## config.mk

```make
export PLATFORM = ihp-sg13g2
export DESIGN_NAME = csa_accum_tree
export DESIGN_NICKNAME = d
export VERILOG_FILES = /design/src/rtl/csa_accum_tree.sv
export SDC_FILE = /design/constraint.sdc
export NUM_CORES = 2
export LEC_CHECK = 0
export ABC_AREA = 1
export BUFFER_PORTS_ARGS = -buffer_cell sg13g2_buf_2
export CAP_MARGIN = 10
export CORE_MARGIN = 24
export CORE_UTILIZATION = 60
export CTS_CLUSTER_DIAMETER = 120
export DETAILED_ROUTE_END_ITERATION = 12
export PLACE_DENSITY = 0.84
export SYNTH_ARGS = -nofsm -noshare
export SYNTH_HDL_FRONTEND = slang
export SYNTH_SLANG_ARGS = --single-unit
```

## constraint.sdc

```tcl
create_clock -name clk -period 4.1 [get_ports clk]
set_input_delay 0.205 -clock clk [delete_from_list [all_inputs] [get_ports clk]]
set_output_delay 0.205 -clock clk [all_outputs]
set_load 0.01 [all_outputs]
```

## src/rtl/csa_accum_tree.sv

```systemverilog
// csa_accum_tree
//   Multi-beat carry-save accumulator. Each accepted beat carries ROWS rows of
//   WIDTH bits. A combinational 3:2 compressor tree reduces those rows together
//   with the running carry-save pair (acc0, acc1) down to two words. The result
//   pair (B_0, B_1) is presented through a valid/ready handshake when a beat
//   marked in_last is accepted, or when MAX_BEATS beats have been folded in.
//   All arithmetic is modulo 2^WIDTH.
//
//   Optional feature (macro CSA_ACCUM_FINAL_CPA_EN):
//     adds output out_sum = B_0 + B_1, registered. The result passes through
//     one extra output register, so out_valid rises two cycles after the last
//     beat is accepted instead of one.
//
// Ports
//   clk        in   clock, rising edge
//   rst_n      in   asynchronous active-low reset
//   in_valid   in   beat present on in_rows
//   in_ready   out  beat accepted this cycle when in_valid is also high
//   in_rows    in   ROWS*WIDTH, row k at [k*WIDTH +: WIDTH]
//   in_last    in   final beat of the accumulation
//   out_valid  out  result pair valid
//   out_ready  in   consumer accepts the result
//   B_0, B_1   out  WIDTH carry-save result words
//   out_beats  out  CNT_W beats folded into the presented result
//   out_ovf    out  accumulation ended by MAX_BEATS rather than in_last
//   out_sum    out  WIDTH (only with CSA_ACCUM_FINAL_CPA_EN) B_0 + B_1

module csa_accum_tree #(
    parameter int unsigned WIDTH     = 86,
    parameter int unsigned ROWS      = 8,
    parameter int unsigned MAX_BEATS = 16,
    parameter int unsigned CNT_W     = $clog2(MAX_BEATS + 1)
) (
    input  logic                  clk,
    input  logic                  rst_n,
    input  logic                  in_valid,
    output logic                  in_ready,
    input  logic [ROWS*WIDTH-1:0] in_rows,
    input  logic                  in_last,
    output logic                  out_valid,
    input  logic                  out_ready,
    output logic [WIDTH-1:0]      B_0,
    output logic [WIDTH-1:0]      B_1,
    output logic [CNT_W-1:0]      out_beats,
    output logic                  out_ovf
`ifdef CSA_ACCUM_FINAL_CPA_EN
    ,
    output logic [WIDTH-1:0]      out_sum
`endif
);

    typedef enum logic {
        ACCUM = 1'b0,
        DONE  = 1'b1
    } state_t;

    // Row count entering tree level lvl; each level turns every full group
    // of three rows into two and passes the remainder straight through.
    function automatic int unsigned rows_at(input int unsigned lvl);
        int unsigned n;
        n = ROWS + 2;
        for (int unsigned i = 0; i < lvl; i++) begin
            n = n - n / 3;
        end
        return n;
    endfunction

    function automatic int unsigned num_levels();
        int unsigned n;
        int unsigned l;
        n = ROWS + 2;
        l = 0;
        while (n > 2) begin
            n = n - n / 3;
            l++;
        end
        return l;
    endfunction

    localparam int unsigned LEVELS = num_levels();

    state_t           state_q, state_d;
    logic             first_q, first_d;
    logic [WIDTH-1:0] acc0_q, acc0_d;
    logic [WIDTH-1:0] acc1_q, acc1_d;
    logic [CNT_W-1:0] cnt_q, cnt_d;
    logic             res_valid_q, res_valid_d;
    logic [WIDTH-1:0] res_b0_q, res_b0_d;
    logic [WIDTH-1:0] res_b1_q, res_b1_d;
    logic [CNT_W-1:0] res_beats_q, res_beats_d;
    logic             res_ovf_q, res_ovf_d;

    logic             seed_zero;
    logic [WIDTH-1:0] seed0, seed1;
    logic [WIDTH-1:0] tree_s, tree_c;
    logic [CNT_W-1:0] cnt_base, cnt_inc;
    logic             term;
    logic             accept;
    logic             drain_ready;

    // A beat accepted in DONE starts a fresh accumulation, so it is seeded
    // with zero and counted from zero regardless of the stored accumulator.
    assign seed_zero = first_q || (state_q == DONE);
    assign seed0     = seed_zero ? '0 : acc0_q;
    assign seed1     = seed_zero ? '0 : acc1_q;
    assign cnt_base  = (state_q == DONE) ? '0 : cnt_q;
    assign cnt_inc   = cnt_base + CNT_W'(1);
    assign term      = in_last || (cnt_inc == CNT_W'(MAX_BEATS));

    // ---------------------------------------------------------------------
    // Compressor tree: level 0 holds the beat rows plus the seed pair; each
    // further level is one rank of 3:2 cells. Purely combinational.
    // ---------------------------------------------------------------------
    for (genvar l = 0; l <= LEVELS; l++) begin : g_lvl
        localparam int unsigned N_IN = rows_at(l);
        logic [WIDTH-1:0] r [N_IN];

        if (l == 0) begin : g_src
            for (genvar k = 0; k < ROWS; k++) begin : g_row
                assign r[k] = in_rows[k*WIDTH +: WIDTH];
            end
            assign r[ROWS]   = seed0;
            assign r[ROWS+1] = seed1;
        end else begin : g_red
            localparam int unsigned N_PREV = rows_at(l - 1);
            localparam int unsigned N_GRP  = N_PREV / 3;

            for (genvar g = 0; g < N_GRP; g++) begin : g_csa
                logic [WIDTH-1:0] a, b, c;
                assign a = g_lvl[l-1].r[3*g];
                assign b = g_lvl[l-1].r[3*g+1];
                assign c = g_lvl[l-1].r[3*g+2];
                assign r[2*g]   = a ^ b ^ c;
                // Majority shifted up one place; the top carry falls off.
                assign r[2*g+1] = ((a & b) | (a & c) | (b & c)) << 1;
            end

            for (genvar p = 0; p < N_PREV - 3*N_GRP; p++) begin : g_pass
                assign r[2*N_GRP+p] = g_lvl[l-1].r[3*N_GRP+p];
            end
        end
    end

    assign tree_s = g_lvl[LEVELS].r[0];
    assign tree_c = g_lvl[LEVELS].r[1];

    // ---------------------------------------------------------------------
    // Accumulation FSM
    // ---------------------------------------------------------------------
    always_comb begin
        state_d     = state_q;
        first_d     = first_q;
        acc0_d      = acc0_q;
        acc1_d      = acc1_q;
        cnt_d       = cnt_q;
        res_valid_d = res_valid_q;
        res_b0_d    = res_b0_q;
        res_b1_d    = res_b1_q;
        res_beats_d = res_beats_q;
        res_ovf_d   = res_ovf_q;

        in_ready = (state_q == ACCUM) || drain_ready;
        accept   = in_valid && in_ready;

        case (state_q)
            ACCUM: begin
                if (accept) begin
                    acc0_d  = tree_s;
                    acc1_d  = tree_c;
                    first_d = 1'b0;
                    cnt_d   = cnt_inc;
                    if (term) begin
                        state_d     = DONE;
                        res_valid_d = 1'b1;
                        res_b0_d    = tree_s;
                        res_b1_d    = tree_c;
                        res_beats_d = cnt_inc;
                        res_ovf_d   = !in_last;
                    end
                end
            end
            DONE: begin
                if (drain_ready) begin
                    res_valid_d = 1'b0;
                    first_d     = 1'b1;
                    cnt_d       = '0;
                    state_d     = ACCUM;
                    if (accept) begin
                        acc0_d  = tree_s;
                        acc1_d  = tree_c;
                        first_d = 1'b0;
                        cnt_d   = cnt_inc;
                        if (term) begin
                            state_d     = DONE;
                            res_valid_d = 1'b1;
                            res_b0_d    = tree_s;
                            res_b1_d    = tree_c;
                            res_beats_d = cnt_inc;
                            res_ovf_d   = !in_last;
                        end
                    end
                end
            end
            default: begin
                state_d = ACCUM;
            end
        endcase
    end

    always_ff @(posedge clk or negedge rst_n) begin
        if (!rst_n) begin
            state_q     <= ACCUM;
            first_q     <= 1'b1;
            acc0_q      <= '0;
            acc1_q      <= '0;
            cnt_q       <= '0;
            res_valid_q <= 1'b0;
            res_b0_q    <= '0;
            res_b1_q    <= '0;
            res_beats_q <= '0;
            res_ovf_q   <= 1'b0;
        end else begin
            state_q     <= state_d;
            first_q     <= first_d;
            acc0_q      <= acc0_d;
            acc1_q      <= acc1_d;
            cnt_q       <= cnt_d;
            res_valid_q <= res_valid_d;
            res_b0_q    <= res_b0_d;
            res_b1_q    <= res_b1_d;
            res_beats_q <= res_beats_d;
            res_ovf_q   <= res_ovf_d;
        end
    end

`ifdef CSA_ACCUM_FINAL_CPA_EN
    // ---------------------------------------------------------------------
    // Output stage with final adder. The FSM result register acts as the
    // skid entry: it drains here whenever this stage is empty or being read.
    // ---------------------------------------------------------------------
    logic             ov_q, ov_d;
    logic [WIDTH-1:0] ob0_q, ob0_d;
    logic [WIDTH-1:0] ob1_q, ob1_d;
    logic [WIDTH-1:0] osum_q, osum_d;
    logic [CNT_W-1:0] obeats_q, obeats_d;
    logic             oovf_q, oovf_d;

    assign drain_ready = !ov_q || out_ready;

    always_comb begin
        ov_d     = ov_q;
        ob0_d    = ob0_q;
        ob1_d    = ob1_q;
        osum_d   = osum_q;
        obeats_d = obeats_q;
        oovf_d   = oovf_q;
        if (out_ready) begin
            ov_d = 1'b0;
        end
        if (res_valid_q && drain_ready) begin
            ov_d     = 1'b1;
            ob0_d    = res_b0_q;
            ob1_d    = res_b1_q;
            osum_d   = res_b0_q + res_b1_q;
            obeats_d = res_beats_q;
            oovf_d   = res_ovf_q;
        end
    end

    always_ff @(posedge clk or negedge rst_n) begin
        if (!rst_n) begin
            ov_q     <= 1'b0;
            ob0_q    <= '0;
            ob1_q    <= '0;
            osum_q   <= '0;
            obeats_q <= '0;
            oovf_q   <= 1'b0;
        end else begin
            ov_q     <= ov_d;
            ob0_q    <= ob0_d;
            ob1_q    <= ob1_d;
            osum_q   <= osum_d;
            obeats_q <= obeats_d;
            oovf_q   <= oovf_d;
        end
    end

    assign out_valid = ov_q;
    assign B_0       = ob0_q;
    assign B_1       = ob1_q;
    assign out_sum   = osum_q;
    assign out_beats = obeats_q;
    assign out_ovf   = oovf_q;
`else
    assign drain_ready = out_ready;
    assign out_valid   = res_valid_q;
    assign B_0         = res_b0_q;
    assign B_1         = res_b1_q;
    assign out_beats   = res_beats_q;
    assign out_ovf     = res_ovf_q;
`endif

endmodule

```

Yosys cells after proc, flatten, opt, wreduce, memory -nomap -nowiden
Index checks and enable logic that the tools add are counted.

Flip-flop bits (word level): 358. Input port bits: 693. Output and inout port bits: 180. Logic and storage cells: 120.

$add $sub $neg: 1. Equality and inequality tests: 4. Multiplexer cells: 41. Bitwise operators: 57. Reduce and logical (&&, ||, !) cells: 7.

Operator list (number): $and A85 B85 Y85 (24); $xor A86 B86 Y86 (16); $or A85 B85 Y85 (16); $mux W86 (12); $pmux W86 S2 (4); $mux W5 (7); $pmux W5 S2 (2); $mux W1 (12); $pmux W1 S2 (4); $ne A2 B2 Y1 const B (3); $add A5 B1 Y5 const B (1); $eq A5 B5 Y1 const B (1); $logic_or A1 B1 Y1 (3); $reduce_and A3 Y1 (1); $reduce_and A2 Y1 (1); $logic_and A1 B1 Y1 (1); $logic_not A1 Y1 (1); $not A1 Y1 (1).

Logic depth before layout (Yosys ltp)
Depth after elaboration: 19. Depth in mapped cells: 26. Mapped depth without buffers: 23.

Worst setup path after synthesis
No wires, ideal clock.

Kind: register to register. From: register state_q. To: register res_b0_q[43] (netlist: B_0[43]). Library setup time: 0.120 ns. Arrival: 1.769 ns. Data required time: 3.980 ns. Path slack: 2.212 ns. Cell stages (with the launch flop): 23. Path buffers: 6. Period minus slack after synthesis: 1.888 ns. Path through: dfrbpq_1 > buf_8 > inv_8 > buf_16 > nand2_2 > buf_8 > buf_16 > buf_16 > buf_16 > o21ai_1 > nand2_2 > xnor2_1 > nand2b_1 > nand2_2 > xor2_1 > xnor2_1 > nand2_1 > nand2_1 > nand3_1 > nand2_1 > nand2_1 > nand3_1 > nand2_1.

Cells in the longest elaborated chain, start to end: 18. Elaborated cells between the ends (all ways): 41. Classes of those cells: add/sub (1); eq/ne (2); mux (7); bitwise (27); reduce/logical (4).

Ends and longest elaborated chain: start: declaration (RTL line 82) `state_t state_q, state_d;`; start signal: assignment (RTL line 223) `state_q <= state_d;`; $logic_or A1 B1 Y1 (RTL line 103) `assign seed_zero = first_q || (state_q == DONE);`; $mux W86 (RTL line 104) `assign seed0 = seed_zero ? '0 : acc0_q;`; $and A85 B85 Y85 (RTL line 135) `assign r[2*g+1] = ((a & b) | (a & c) | (b & c)) << 1;`; $or A85 B85 Y85 (2 in a row) (RTL line 135); $xor A86 B86 Y86 (RTL line 133) `assign r[2*g] = a ^ b ^ c;`; $and A85 B85 Y85 (RTL line 135); $or A85 B85 Y85 (2 in a row) (RTL line 135); $and A85 B85 Y85 (RTL line 135); $or A85 B85 Y85 (2 in a row) (RTL line 135); $xor A86 B86 Y86 (2 in a row) (RTL line 133); $mux W86 (RTL line 172, 193); $mux W86 (RTL line 167, 188); $mux W86 (RTL line 183) `if (drain_ready) begin`; $pmux W86 S2 (RTL line 165) `case (state_q)`; end signal: assignment (RTL line 229) `res_b0_q <= res_b0_d;`; end: declaration (RTL line 88) `logic [WIDTH-1:0] res_b0_q, res_b0_d;`.

Several ways; a longest one is shown, not always the timed one. The select of a mux whose other input is x is not followed. A chain may end at the register's enable or synchronous reset.

Worst setup path after layout
From: register state_q. To: register acc0_q[39].

Cells in the longest elaborated chain, start to end: 17. Elaborated cells between the ends (all ways): 36. Classes of those cells: eq/ne (1); mux (5); bitwise (27); reduce/logical (3).

Ends and longest elaborated chain: $logic_or A1 B1 Y1 (RTL line 103); $mux W86 (RTL line 104); $and A85 B85 Y85 (RTL line 135); $or A85 B85 Y85 (2 in a row) (RTL line 135); $xor A86 B86 Y86 (RTL line 133); $and A85 B85 Y85 (RTL line 135); $or A85 B85 Y85 (2 in a row) (RTL line 135); $and A85 B85 Y85 (RTL line 135); $or A85 B85 Y85 (2 in a row) (RTL line 135); $xor A86 B86 Y86 (2 in a row) (RTL line 133); $mux W86 (RTL line 167, 188); $mux W86 (RTL line 183); $pmux W86 S2 (RTL line 165); end signal: assignment (RTL line 214) `acc0_q <= '0;`; end signal: assignment (RTL line 225) `acc0_q <= acc0_d;`; end: declaration (RTL line 84) `logic [WIDTH-1:0] acc0_q, acc0_d;`.

Several ways; a longest one is shown, not always the timed one. The select of a mux whose other input is x is not followed.

==> results.toml <==
[die]
coreArea_sq_um = 124400
std_cell_rows = 93
initial_core_util = 0.6048
die_h_microns = 402.1
chipWidth_microns = 402.1
ios = 873
tap_cells = 0
fp.dieArea_sq_um = 161700

[setup_path]
cp_max_fo = 8
worstReg2RegEnd = "acc0_q[39]"
cp-endpoint = "acc0_q[39]"
critPathKind = "register to register"
crit_path_start_kind = "register"
end_kind = "register"
startpoint = "state_q"
reg2reg_from = "state_q"
worst_ep_arrival_time_ns = 2.93
r2r_cells = 24
ff2ff_setup_slack_ns = 1.34
cp.required_ns = 4.27

[cts]
root_buffer = "buf_16"
h-tree-depth = 3
cts_made_buffers = 54
postCtsSetupRepairBufs = 0
cts_tree = "done"
cts_buffer_depth = 3
cts_resized = 0
clock_latency_ns = 0.29
clk_pin_slew_worst_paths_ns = 0.02
clkSinkCount = 352
ctsHoldBuffers = 0

[finish]
fin_nets = 9055
area_delta_synth_final_pct = 13.38
drive_gt1_frac = 0.1366
design_area_sq_um = 85280
diodes = 0
fillerInstances = 6755
final_cell_mix = "nand2_1, inv_1, nand3_1, buf_2, a21oi_1"
final_common_cell = "nand2_1"
post-route-util = 0.6858

[power_and_ir_drop]
totalPowerFinal_w = 0.02165
leakage_nw = 2880
p_int_w = 0.01317
p_seq_frac = 0.358
power_switching_w = 0.008480
clock_power_share = 0.145
p_per_area_nw_per_um2 = 253.9
switching_share = 0.3917
ir_drop_v = 0.02266
combPwrFrac = 0.497

[global_routing]
grt_pass1_vias = 43650
grt_pass1_wl_microns = 280200
antenna_found_initial = 0
track_usage = 0.1430
grt_max_degree = 9
overflow = 0

[flow_run]
cap_viol_max_count = 0

[routing]
wl_metal3_microns = 80400
drt_iter0_markers = 2927
dr_total_vias = 47000
avgRoutedWirePerCell_microns = 22.35
drt-metal2-wl_microns = 94630
routed_via_density = 5.619
wl_microns = 187000
drcViolationCount = 0
metal4_length_microns = 11840
route.top_layer_used = "Metal5"
first_pass_iters = 5
ant_nets = 0

[sta]
setup_viol = 0
grt_setup_unrepaired = "false"
fin_skew_ns = 0.01152
tns_ns = 0
max_slew_margin = 0.8749
slew_viol_final = 0
fin_worst_hold_slack_ns = 0.07497
hold_viol = 0
drv_fanout = 0
finalCritPeriodShare = 0.6733
period_needed_ns = 2.760
tightest_slew_ns = 0.3137
fmax_mhz = 362.3

[logic_synthesis]
ys_seq_area_frac = 0.2293
syn_avg_cell_area_sq_um = 10.18
synthCells = 7392
synth_warnings = 1
netlist_area_sq_um = 75220
synth_ff_type = "dfrbpq_1"
ys_seq_elements = 352
yosysUniqueCellTypes = 30

[min_path]
hold_class = "primary input to register"

[placement]
dpl-instance-area_sq_um = 82630
gp_congestion = 0.6248
port-buffer-count = 869
dp_hpwl_microns = 162200

[run_status]
status = "complete, no violations"
power groups by stage:
stage | sequential (W) | clock (W) | combinational, W
3_5_place_dp | 0.00777 | 0 | 0.0106
4_1_cts | 0.00777 | 0.00314 | 0.0107
2_1_floorplan | 0.00752 | 0 | 0.00785
5_1_grt | 0.00789 | 0.00326 | 0.0120
6_report | 0.00776 | 0.00314 | 0.0108
3_3_place_gp | 0.00779 | 0 | 0.0101
final cells by class:
class / count / area (sq um) / area share
Multi-Input combinational cell: 5749 / 49820 / 0.5842
Sequential cell: 352 / 17240 / 0.2022
Timing Repair Buffer: 1081 / 9426 / 0.1105
Inverter: 1121 / 6116 / 0.07172
Clock buffer: 59 / 2654 / 0.03113
Tie cell: 3 / 21.77 / 0.0002553
stage by stage:
stage,instances,worst slack (ns)
finish,8365,1.340
global route,8365,1.030
CTS,8365,1.417
detailed placement,8306,1.441
global placement,8306,1.455
floorplan,7394,2.212
sequential cells by signal (all words and copies together) (netlist names):
register / count
cnt_q: 5
out_ovf: 1
B_1: 83
B_0: 86
out_beats: 5
acc1_q: 83
acc0_q: 86
first_q: 1
state_q: 1
out_valid: 1
worst min-delay path by stage:
stage	start	to	slack, ns	cells past startpoint
floorplan	acc0_q[84]	acc0_q[84]	0.27	2
global placement	B_0[7]	B_0[7]	0.28	2
detailed placement	B_0[72]	B_0[72]	0.28	2
CTS	in_last	out_ovf	0.02	2
global route	in_last	out_ovf	0.02	2
finish	in_last	out_ovf	0.07	2
critical path: stages, from the launching register on:
cell      delay, ns
dfrbpq_1       0.25
nor2_2         0.18
buf_2          0.19
buf_2          0.17
buf_1          0.18
buf_1          0.22
nand3_1        0.17
nand2_1        0.07
nand2_2        0.06
nand2_1        0.04
nand2b_1       0.10
nand2_1        0.06
nand2_1        0.07
nand2_2        0.04
inv_1          0.04
nand2_1        0.05
nand2_1        0.05
nand2_1        0.05
nand2_1        0.11
xnor2_1        0.12
nand2_1        0.09
nand2_1        0.09
nand2_1        0.08
nand3_1        0.11
nand2_1        0.05
metal layers:
metal / vias up / global-route usage
Metal5: - / 0
Metal1: 24960 / -
Metal4: 10 / 0.007600
Metal2: 20530 / 0.3515
Metal3: 1504 / 0.2255
Yosys cell counts (36+ instances only):
| library cell | count | area share |
|---|---|---|
| nand2b_1 | 268 | 0.032 |
| buf_1 | 105 | 0.010 |
| inv_1 | 1119 | 0.081 |
| a21oi_1 | 472 | 0.057 |
| buf_2 | 36 | 0.0043 |
| nand2_2 | 138 | 0.020 |
| dfrbpq_1 | 352 | 0.23 |
| xnor2_1 | 368 | 0.071 |
| nor2_1 | 249 | 0.024 |
| o21ai_1 | 102 | 0.012 |
| or2_1 | 41 | 0.0049 |
| nand2b_2 | 65 | 0.013 |
| xor2_1 | 67 | 0.013 |
| nand3_1 | 952 | 0.11 |
| nand2_1 | 2910 | 0.28 |
| nand3b_1 | 61 | 0.010 |
logic make-up after synthesis:
kind of cell              synth area share
other                           0.00009649
DFF                                 0.2293
AOI/OAI and AO/OA                  0.07308
buffers and inverters               0.1083
and+or+nand+nor                     0.5019
muxes                             0.003377
xor gates and xnor gates           0.08395
Power figures use the tool's default switching activity.
